## config.mk

```make
export PLATFORM = ihp-sg13g2
export DESIGN_NAME = trigger_seq
export DESIGN_NICKNAME = d
export VERILOG_FILES = /design/src/rtl/trigger_seq.sv
export SDC_FILE = /design/constraint.sdc
export NUM_CORES = 1
export LEC_CHECK = 0
export ABC_AREA = 0
export BUFFER_PORTS_ARGS = -buffer_cell sg13g2_buf_4
export CORE_ASPECT_RATIO = 1.1
export CORE_MARGIN = 25
export CORE_UTILIZATION = 46
export DETAILED_ROUTE_END_ITERATION = 6
export GPL_ROUTABILITY_DRIVEN = 0
export PLACE_DENSITY = 0.66
export SYNTH_ARGS = -nofsm -noshare
export SYNTH_HDL_FRONTEND = slang
export SYNTH_SLANG_ARGS = --single-unit
```

## constraint.sdc

```tcl
create_clock -name clk -period 2.6 [get_ports clk]
set_clock_uncertainty 0.15 [all_clocks]
set_input_delay 0.39 -clock clk [delete_from_list [all_inputs] [get_ports clk]]
set_output_delay 0.39 -clock clk [all_outputs]
set_load 0.005 [all_outputs]
```

## src/rtl/trigger_seq.sv

```systemverilog
// ---------------------------------------------------------------------------
// trigger_seq
//   Multi-stage pattern trigger sitting in a valid/ready sample stream.
//   Each stage compares the incoming sample against a masked value, counts
//   qualified hits (level or rising-edge), and either advances to the next
//   stage or fires. Samples always pass through with one cycle of latency;
//   sto_tevent tags the sample that caused a stage advance (bit0) or the
//   final fire (bit1).
//
// Parameters
//   BAW  bus address width   (>= SSW+2)
//   BDW  bus data width      (>= SDW, >= TCW)
//   SDW  sample data width
//   TSN  number of stages    (power of two, 2..16)
//   TCW  per-stage hit-count width
//
// Ports
//   clk, rst                 clock, synchronous active-high reset
//   bus_w*                   write-only config bus, always ready
//                            addr[SSW+1:2] = stage, addr[1:0] = register
//                            r0 mask, r1 value, r2 count, r3 flags
//                            (flags bit0 edge mode, bit1 last stage)
//   ctl_arm                  arm / re-arm pulse (restarts at stage 0)
//   sts_armed/fired/stage    trigger status
//   sti_*                    input sample stream
//   sto_*                    output sample stream with event tag
// ---------------------------------------------------------------------------
module trigger_seq #(
  parameter int unsigned BAW = 8,
  parameter int unsigned BDW = 32,
  parameter int unsigned SDW = 32,
  parameter int unsigned TSN = 4,
  parameter int unsigned TCW = 16,
  localparam int unsigned SSW = $clog2(TSN)
) (
  input  logic           clk,
  input  logic           rst,

  output logic           bus_wready,
  input  logic           bus_wvalid,
  input  logic [BAW-1:0] bus_waddr,
  input  logic [BDW-1:0] bus_wdata,

  input  logic           ctl_arm,

  output logic           sts_armed,
  output logic           sts_fired,
  output logic [SSW-1:0] sts_stage,

  output logic           sti_tready,
  input  logic           sti_tvalid,
  input  logic [SDW-1:0] sti_tdata,

  input  logic           sto_tready,
  output logic           sto_tvalid,
  output logic [1:0]     sto_tevent,
  output logic [SDW-1:0] sto_tdata
);

  typedef enum logic [1:0] {
    ST_IDLE  = 2'd0,
    ST_ARMED = 2'd1,
    ST_FIRED = 2'd2
  } state_t;

  localparam logic [1:0] EV_NONE    = 2'b00;
  localparam logic [1:0] EV_ADVANCE = 2'b01;
  localparam logic [1:0] EV_FIRE    = 2'b10;

  // Per-stage configuration
  logic [SDW-1:0] cfg_msk  [TSN];
  logic [SDW-1:0] cfg_val  [TSN];
  logic [TCW-1:0] cfg_cnt  [TSN];
  logic           cfg_edge [TSN];
  logic           cfg_last [TSN];

  // Sequencer state
  state_t         state;
  logic [SSW-1:0] stage;
  logic [TCW-1:0] hit_cnt;
  logic           prev_match;

  // Combinational helpers
  logic [SSW-1:0] wr_stage_c;
  logic [1:0]     wr_reg_c;
  logic           xfer_c;
  logic           eval_c;
  logic           match_c;
  logic           hit_c;
  logic [TCW:0]   hit_next_c;
  logic [TCW:0]   target_c;
  logic           done_c;
  logic           final_c;
  logic [1:0]     event_c;

  // Upper address bits are don't-care by design
  logic           unused_addr_bits;
  assign unused_addr_bits = ^bus_waddr;

  assign bus_wready = 1'b1;
  assign sti_tready = sto_tready | ~sto_tvalid;
  assign sts_stage  = stage;

  assign wr_stage_c = bus_waddr[SSW+1:2];
  assign wr_reg_c   = bus_waddr[1:0];

  // Configuration registers; writes become visible on the next sample
  always_ff @(posedge clk) begin
    if (rst) begin
      for (int i = 0; i < TSN; i++) begin
        cfg_msk[i]  <= '0;
        cfg_val[i]  <= '0;
        cfg_cnt[i]  <= '0;
        cfg_edge[i] <= 1'b0;
        cfg_last[i] <= 1'b0;
      end
    end else if (bus_wvalid) begin
      case (wr_reg_c)
        2'd0: cfg_msk[wr_stage_c] <= bus_wdata[SDW-1:0];
        2'd1: cfg_val[wr_stage_c] <= bus_wdata[SDW-1:0];
        2'd2: cfg_cnt[wr_stage_c] <= bus_wdata[TCW-1:0];
        default: begin
          cfg_edge[wr_stage_c] <= bus_wdata[0];
          cfg_last[wr_stage_c] <= bus_wdata[1];
        end
      endcase
    end
  end

  // Stage evaluation for the sample currently on sti; an arm in the same
  // cycle suppresses evaluation so the restart is clean.
  always_comb begin
    xfer_c     = sti_tvalid & sti_tready;
    eval_c     = xfer_c & ~ctl_arm & (state == ST_ARMED);
    match_c    = ((sti_tdata ^ cfg_val[stage]) & cfg_msk[stage]) == '0;
    hit_c      = cfg_edge[stage] ? (match_c & ~prev_match) : match_c;
    hit_next_c = {1'b0, hit_cnt} + (TCW+1)'(1);
    // A count of zero behaves like one
    target_c   = (cfg_cnt[stage] == '0) ? (TCW+1)'(1) : {1'b0, cfg_cnt[stage]};
    // >= keeps a lowered count mid-run from stranding the stage
    done_c     = hit_c & (hit_next_c >= target_c);
    final_c    = cfg_last[stage] | (stage == SSW'(TSN - 1));
    event_c    = EV_NONE;
    if (eval_c && done_c) begin
      event_c = final_c ? EV_FIRE : EV_ADVANCE;
    end
  end

  // Trigger sequencer: IDLE -> ARMED -> FIRED, re-armable from any state
  always_ff @(posedge clk) begin
    if (rst) begin
      state      <= ST_IDLE;
      stage      <= '0;
      hit_cnt    <= '0;
      prev_match <= 1'b0;
      sts_armed  <= 1'b0;
      sts_fired  <= 1'b0;
    end else if (ctl_arm) begin
      state      <= ST_ARMED;
      stage      <= '0;
      hit_cnt    <= '0;
      prev_match <= 1'b0;
      sts_armed  <= 1'b1;
      sts_fired  <= 1'b0;
    end else begin
      case (state)
        ST_ARMED: begin
          if (eval_c) begin
            prev_match <= match_c;
            if (done_c) begin
              hit_cnt <= '0;
              if (final_c) begin
                state     <= ST_FIRED;
                sts_armed <= 1'b0;
                sts_fired <= 1'b1;
              end else begin
                stage      <= stage + SSW'(1);
                prev_match <= 1'b0;
              end
            end else if (hit_c) begin
              hit_cnt <= hit_next_c[TCW-1:0];
            end
          end
        end
        ST_IDLE, ST_FIRED: begin
          state <= state;
        end
        default: begin
          state     <= ST_IDLE;
          sts_armed <= 1'b0;
          sts_fired <= 1'b0;
        end
      endcase
    end
  end

  // Output register slice: one-cycle latency, holds while downstream stalls
  always_ff @(posedge clk) begin
    if (rst) begin
      sto_tvalid <= 1'b0;
      sto_tevent <= EV_NONE;
      sto_tdata  <= '0;
    end else if (xfer_c) begin
      sto_tvalid <= 1'b1;
      sto_tevent <= event_c;
      sto_tdata  <= sti_tdata;
    end else if (sto_tready) begin
      sto_tvalid <= 1'b0;
    end
  end

endmodule

```

==> results of run 1 <==
## cells in the mapped netlist (all sizes together), types with 18 or more instances
library cell | number | area share [%]
nor3 | 32 | 0.85
a22oi | 72 | 2.2
nand3 | 129 | 3.3
xor2 | 126 | 5.1
nor2 | 37 | 0.76
buf | 246 | 5.6
nand2 | 586 | 12
mux4 | 18 | 1.9
nand4 | 32 | 0.97
a21oi | 57 | 1.4
inv | 104 | 1.6
o21ai | 340 | 8.6
dfrbpq | 386 | 53
## critical path, delay by kind of cell (launching register included)
| family | cells | cell delay, ns |
|---|---|---|
| compound gates | 4 | 0.59 |
| buf+inv | 4 | 0.53 |
| flops | 1 | 0.22 |
| mux | 1 | 0.35 |
| simple gates | 4 | 0.43 |
## cell families after synthesis
logic type | after synthesis | share of synthesized area, %
AO/OA/AOI/OAI | 489 | 13.0
XOR/XNOR | 131 | 5.30
AND/OR/NAND/NOR | 882 | 19.8
multiplexers | 20 | 2.01
buffers and inverters | 350 | 7.18
flip-flops | 386 | 52.7
other | 1 | 0.0202
## area by class of cell
| cell class | count | area, um2 |
|---|---|---|
| clock buffer | 66 | 2990 |
| clock inverter | 1 | 5.44 |
| fill | 4191 | 33900 |
| inverter | 104 | 568 |
| multi-input combinational | 1522 | 14400 |
| sequential | 386 | 18900 |
| tie | 387 | 2810 |
| timing repair buffer | 371 | 3710 |
## registers in the layout, indices dropped and copies added, names as in the netlist, named ones only
| register | flops |
|---|---|
| cfg_msk | 128 |
| cfg_val | 128 |
| cfg_cnt | 64 |
| sto_tdata | 32 |
| hit_cnt | 16 |
| cfg_edge | 4 |
| cfg_last | 4 |
| sto_tevent | 2 |
| sts_stage | 2 |
| prev_match | 1 |
| sto_tvalid | 1 |
| sts_armed | 1 |
| sts_fired | 1 |
## through the flow
stage	hold slack [ns]	utilization, %
3_5_place_dp	0.135	52.2
6_report	0.109	56.1
4_1_cts	0.0569	56.1
3_3_place_gp	0.132	52.2
5_1_grt	0.0574	56.1
2_1_floorplan	0.120	-
## worst min path at each step
stage | to | cells past startpoint | startpoint | slack, ns
floorplan | cfg_msk[2][10] | 2 | cfg_msk[2][10] | 0.12
global placement | cfg_msk[2][24] | 2 | cfg_msk[2][24] | 0.13
detailed placement | cfg_msk[2][18] | 2 | cfg_msk[2][18] | 0.13
CTS | sto_tdata[5] | 2 | rst | 0.06
global route | sto_tdata[5] | 2 | rst | 0.06
finish | sto_tdata[5] | 2 | rst | 0.11
## layer usage
metal	up-vias	track usage [%]	share of wire, %
Metal5	-	0	0.13
Metal4	4	0.290	4.4
Metal3	466	14.5	41
Metal2	7760	25.6	55
Metal1	8589	-	-
## timing repair
action                                  4_1_cts  5_1_grt
hold buffers                                  0        0
endpoints found under the setup margin        0       20
setup buffers                                 0        6
resized for setup                             0        3
## report_power, final
| group | total [mW] | switching [mW] | internal (mW) |
|---|---|---|---|
| sequential | 8.22 | 0.0394 | 8.18 |
| clock | 5.52 | 1.83 | 3.69 |
| combinational | 0.703 | 0.462 | 0.240 |
| total | 14.4 | 2.33 | 12.1 |
==> results.cfg, run 1 <==
[critical_path]
cpPeakStageDelay_ns = 0.35
rrSetupSlack_ns = 0.18
setup.worst_path.end = sts_armed
cp-start-kind = flip-flop
reg2regPathDepth = 13
crit_fanout = 8
timing.rr.end = sts_armed
worstPathRequired_ns = 2.59
cp.arrival_ns = 2.42
path_cells = buf_8 -> buf_1 -> mux4_1 -> nand2b_1 -> nor3_1 -> nand4_1 -> a221oi_1 -> o21ai_1 -> a221oi_1 -> buf_2 -> buf_2 -> nor2_2 -> a221oi_1
critPathKind = reg -> reg
worst_path_most_repeated_cell = a221oi_1
crit_slowest_cell = mux4_1
endpoint_kind = flip-flop

[floorplanning]
io_pins = 119
die_h_um = 343
taps = 0
start_util_pct = 46.4
die_w_um = 316
die-area_um2 = 108000
num_rows = 77
coreArea_um2 = 77300

[run_status]
status = completed

[cts]
cts_buffers = 58
clk_latency_ns = 0.29
cts.path.max_buffers = 3
cts.sinks = 386
cts_tree = done
clk_pin_slew_ns = 0.03
cts-root-buf = buf_16
htree_levels = 3

[timing]
rsz0062_at_grt = no
fin_setup_tns_ns = 0
setup_violations = 0
relSlewSlack_pct = 75.8
timing.fmax_ghz = 0.412
worst_pin_slew_ns = 0.607
drv_fanout = 0
final.setup.worst_slack_ns = 0.176
fin_crit_sh_pct = 93.2
slew_violations = 0
post-route-min-period_ns = 2.42
hold_viol = 0

[global_route]
grt_pass1_vias = 16592
grt_util_all_layers_pct = 9.82
grt_pass1_wl_um = 123000
antenna_found_initial = 0
overflow = 0
grt_max_degree = 9

[detailed_routing]
wl_per_cell_um = 29.2
viasPerCell = 5.93
route.metal4.wl_um = 3640
dr.pass1.iters = 5
drc = 0
drt_iter0_markers = 933
wirelength_um = 82700
vias = 16819
wl_metal2_um = 45400
wl_metal3_um = 33600
ant_nets = 0

[job]
drv_cap = 0

[pwr]
total_power_mw = 14.4
peakVddDrop_mv = 15.8
power_density_nw_per_um2 = 333
p_leak_nw = 2350

[synth]
synth_area_um2 = 35900
ys_seq_area_share_pct = 52.7
synth_cell_type_count = 36
syn_inst = 2259
synth-seq-cells = 386
ys_warn_count = 1
synth_ff_type = dfrbpq_1
synth.avg_cell_area_um2 = 15.9

[cells_and_area]
final_cell_mix = 585 x nand2_1, 387 x tiehi, 386 x dfrbpq_1
finalNetCount = 2908
fin_area_um2 = 43400
stdcell_count = 2837
layout-drive-gt1-share_pct = 7.72
syn2layout_area_growth_pct = 20.9
final_common_cell = nand2_1
antenna_cells = 0

[placement]
placed_cells = 2764
io_buffers = 113
placed_area_um2 = 40300
place_ws_ns = 0.118
place_hpwl_um = 65100

[min_path]
min_path_type = in -> reg
Power figures use the tool's default switching activity.
==> run 2, diff against run 1 <==
REMOVE_ABC_BUFFERS = 1   (was not set)
TNS_END_PERCENT = 50   (was not set)
==> run 2 against run 1 <==
  * Clock power hardly changed
  * Highest routed layer unchanged
  * Largest power group unchanged
  * Power shrank 0.13%
  * Critical path type unchanged
  * Clock-buffer cell count did not move
  * Fmax about the same
  * Global-route usage fell by 0.86 points
  * Register-to-register slack hardly changed
==> results.cfg, run 2 (synthesis gave the netlist of run 1 again) <==
[detailed_routing]
wirelength_um = 75100
drc = 0
ant_nets = 0
vias = 16388
dr.pass1.iters = 5
viasPerCell = 5.73
drt_iter0_markers = 898
wl_per_cell_um = 26.3

[cells_and_area]
antenna_cells = 0
layout-drive-gt1-share_pct = 7.87
stdcell_count = 2858
final_cell_mix = 585 x nand2_1, 387 x tiehi, 386 x dfrbpq_1
final_common_cell = nand2_1
finalNetCount = 2930
syn2layout_area_growth_pct = 21.5
reg_top3 = cfg_msk: 128 flops, cfg_val: 128 flops, cfg_cnt: 64 flops
fin_util_pct = 56.4

[timing]
worst_pin_slew_ns = 0.485
fin_crit_sh_pct = 93.3
hold_ws_ns = 0.132
timing.fmax_ghz = 0.412
hold_viol = 0
rsz0062_at_grt = no
setup_violations = 0
relSlewSlack_pct = 80.7
drv_fanout = 0
post-route-min-period_ns = 2.43
slew_violations = 0

[cts]
cts.sinks = 386
htree_levels = 3
clk_latency_ns = 0.29
cts_tree = done
clk_pin_slew_ns = 0.03
cts.path.max_buffers = 3
cts-root-buf = buf_16
cts_buffers = 58

[floorplanning]
start_util_pct = 46.4
io_pins = 119
coreArea_um2 = 77300
num_rows = 77
die-area_um2 = 108000
taps = 0
die_h_um = 343
die_w_um = 316

[critical_path]
cpPeakStageDelay_ns = 0.30
cp-start-kind = flip-flop
path_cells = buf_8 -> buf_1 -> mux4_1 -> nand2b_1 -> nor3_1 -> nand4_1 -> a221oi_1 -> o21ai_1 -> a221oi_1 -> buf_8 -> buf_1 -> nor2_2 -> a221oi_1
worst_path_most_repeated_cell = a221oi_1
worstPathBufferInverterCount = 4
critPathKind = reg -> reg
endpoint_kind = flip-flop
critical_path.top_delay_family = compound AO/OA/AOI/OAI gates
crit_slowest_cell = mux4_1
cp.arrival_ns = 2.42
worstPathRequired_ns = 2.60
crit_fanout = 8

[global_route]
overflow = 0
grt_pass1_wl_um = 114000
grt_max_degree = 9
grt_util_metal2_pct = 22.9
use_metal3_pct = 13.7
grt-busiest-layer = Metal2
grt_pass1_vias = 16466
grt_util_all_layers_pct = 8.95
antenna_found_initial = 0
gr-usage-metal4_pct = 0.113

[pwr]
p_leak_nw = 2340
peakVddDrop_mv = 14.8
power_density_nw_per_um2 = 331

[placement]
placed_cells = 2784
place_hpwl_um = 58900
io_buffers = 113

[job]
drv_cap = 0

[min_path]
min_path_type = in -> reg

[run_status]
status = completed
[run 2: power by group]
group          switching [mW]  internal [mW]
combinational           0.444          0.254
clock                    1.82           3.68
sequential             0.0378           8.18
total                    2.30           12.1
[run 2: final timing paths]
kind | start | to | slack (ns) | depth (start not counted)
min reg2reg | cfg_msk[2][31] | cfg_msk[2][31] | 0.14 | 2
max | flip-flop | sts_armed | 0.17 | 13
min | bus_wdata[1] | cfg_last[0] | 0.13 | 3
max reg2reg | flip-flop | sts_armed | 0.17 | 13
[run 2: metrics by stage]
step | setup slack, ns | instance area (um2) | total power [mW] | setup TNS [ns]
after floorplan | -4.16 | 36700 | 8.58 | -784.40
after global placement | 0.164 | 40500 | 8.96 | 0
after detailed placement | 0.117 | 40500 | 8.97 | 0
after CTS | 0.102 | 43500 | 14.5 | 0
after global routing | 0.0166 | 43600 | 14.8 | 0
final | 0.173 | 43600 | 14.4 | 0
[run 2: area by class of cell]
type                       instances  area [um2]
sequential                       386       18900
tie                              387        2810
fill                            4195       33700
multi-input combinational       1522       14400
clock buffer                      66        2990
inverter                         104         568
timing repair buffer             393        3940
[run 2: repair_timing]
item | in CTS | in global routing
setup endpoints to repair | 0 | 18
hold buffers | 0 | 0
gates resized for setup | 0 | 2
setup buffers | 0 | 8
[run 2: tightest hold or removal path, cell delays in order]
cell and delay, ns:
buf_4 0.06, nand2_1 0.03, o21ai_1 0.04
[run 2: layer usage]
metal   wire (um)  share of wire [%]  vias to the layer above
Metal1          -                  -                     8627
Metal2      41300                 55                     7438
Metal3      31600                 42                      321
Metal4       2260                3.0                        2
Metal5         15              0.020                        -
==> run 3, diff against run 2 <==
clock period = 2.55 ns   (was 2.6 ns; I/O delays follow)
==> run 3 against run 2 <==
  * Flip-flop and latch count unchanged
  * First-iteration DRC count down 5.3%
  * Global-route usage up 0.15 points
  * Clock power up 2%
  * Sequential power up 2%
  * Power up 1.8%
  * Largest cell class unchanged
  * Largest power group unchanged
==> results.cfg, run 3 (synthesis gave the netlist of run 1 again) <==
[critical_path]
critPathKind = reg -> reg
cp-start-kind = flip-flop
crit_slowest_cell = mux4_1
cp.arrival_ns = 2.37
cpPeakStageDelay_ns = 0.25
worstPathRequired_ns = 2.54
endpoint_kind = flip-flop
reg2regPathDepth = 13
crit_fanout = 8
path_cells = buf_8 -> buf_1 -> mux4_1 -> or4_1 -> nor4_1 -> nand4_1 -> a221oi_1 -> o21ai_1 -> a221oi_1 -> buf_4 -> buf_1 -> nor2_2 -> a221oi_1
worst_path_most_repeated_cell = a221oi_1

[pwr]
seqPwrFrac_pct = 57.1
comb_power_share_pct = 4.8
power_density_nw_per_um2 = 336
p_leak_nw = 2330
peakVddDrop_mv = 34.5
switching_share_pct = 15.9
clockPowerShare_pct = 38.1
p_sw_mw = 2.33
intPower_mw = 12.4

[timing]
rsz0062_at_grt = yes
fin_crit_sh_pct = 93.5
final.setup.worst_slack_ns = 0.166
setup_violations = 0
post-route-min-period_ns = 2.38
worst_pin_slew_ns = 0.607
timing.fmax_ghz = 0.419
hold_viol = 0
slew_violations = 0
relSlewSlack_pct = 75.8
drv_fanout = 0

[cts]
htree_levels = 3
cts.sinks = 386
cts.path.max_buffers = 3
clk_pin_slew_ns = 0.03
cts-root-buf = buf_16
hold_buffers = 0
cts_tree = done
clk_latency_ns = 0.29
cts_buffers = 58

[placement]
placed_area_um2 = 40700
place_ws_ns = 0.140
io_buffers = 113
place_hpwl_um = 60100

[detailed_routing]
wirelength_um = 76400
dr.pass1.iters = 4
drt_iter0_markers = 850
route.metal4.wl_um = 3160
ant_nets = 0
wl_metal3_um = 31600
wl_metal2_um = 41600
viasPerCell = 5.80
vias = 16659
drc = 0
wl_per_cell_um = 26.6

[global_route]
grt_max_degree = 9
grt_pass1_vias = 16539
grt_util_all_layers_pct = 9.10
grt_pass1_wl_um = 116000
antenna_found_initial = 0
overflow = 0

[floorplanning]
num_rows = 77
die_w_um = 316
die_h_um = 343
io_pins = 119
die-area_um2 = 108000
coreArea_um2 = 77300
start_util_pct = 46.4
taps = 0

[cells_and_area]
antenna_cells = 0
final_cell_mix = 585 x nand2_1, 387 x tiehi, 385 x dfrbpq_1
syn2layout_area_growth_pct = 21.9
reg_top3 = cfg_msk: 128 flops, cfg_val: 128 flops, cfg_cnt: 64 flops
finalNetCount = 2943
final_common_cell = nand2_1
fin_area_um2 = 43700
layout-drive-gt1-share_pct = 8.12

[min_path]
whs_path_depth = 3
min_path_type = in -> reg

[job]
drv_cap = 0

[run_status]
status = completed
-- run 3: metal layers --
metal | vias to the layer above | part of all wire, % | global-route usage [%]
Metal5 | - | 0.029 | 0
Metal3 | 441 | 41 | 13.6
Metal1 | 8654 | - | -
Metal4 | 2 | 4.1 | 0.313
Metal2 | 7562 | 55 | 23.4
-- run 3: metrics by stage --
| stage | hold WS, ns | utilization, % | TNS, ns | cells | total power [mW] |
|---|---|---|---|---|---|
| final | 0.123 | 56.6 | 0 | 2871 | 14.7 |
| after floorplan | 0.120 | - | -799.50 | 2399 | 8.74 |
| after global routing | 0.0801 | 56.6 | -0.00136 | 2871 | 15.0 |
| after detailed placement | 0.134 | 52.6 | 0 | 2798 | 9.14 |
| after global placement | 0.131 | 52.6 | 0 | 2797 | 9.13 |
| after CTS | 0.0638 | 56.5 | 0 | 2864 | 14.7 |
-- run 3: final cells by class --
cell class	count	area, um2
inverters	104	568
tie cells	387	2810
repair buffers	406	4070
multi-input cells	1522	14400
flip-flops and latches	386	18900
fillers	4198	33500
clock buffers	66	2990
-- run 3: power by group through the flow --
stage	sequential [mW]	clock [mW]	combinational (mW)
floorplan	8.44	0	0.305
global route	8.39	5.86	0.782
global placement	8.45	0	0.683
detailed placement	8.45	0	0.693
finish	8.38	5.60	0.703
CTS	8.38	5.64	0.697
-- run 3: worst paths after layout --
path / start / to / slack (ns)
min: bus_wdata[5] / cfg_msk[0][5] / 0.12
max: flip-flop / sts_armed / 0.17
max reg2reg: flip-flop / sts_armed / 0.17
min reg2reg: cfg_msk[2][18] / cfg_msk[2][18] / 0.14
-- run 3: worst max-delay path, delay by kind of cell, from the launching register on --
| family | cells | cell delay (ns) |
|---|---|---|
| DFF | 1 | 0.20 |
| AOI/OAI and AO/OA | 4 | 0.58 |
| and+or+nand+nor | 4 | 0.52 |
| buffers and inverters | 4 | 0.54 |
| muxes | 1 | 0.25 |
-- run 3: what timing repair did --
item,in CTS,in global routing
hold endpoints to repair,0,0
endpoints found under the setup margin,0,21
resized for setup,0,4
setup buffers,0,7
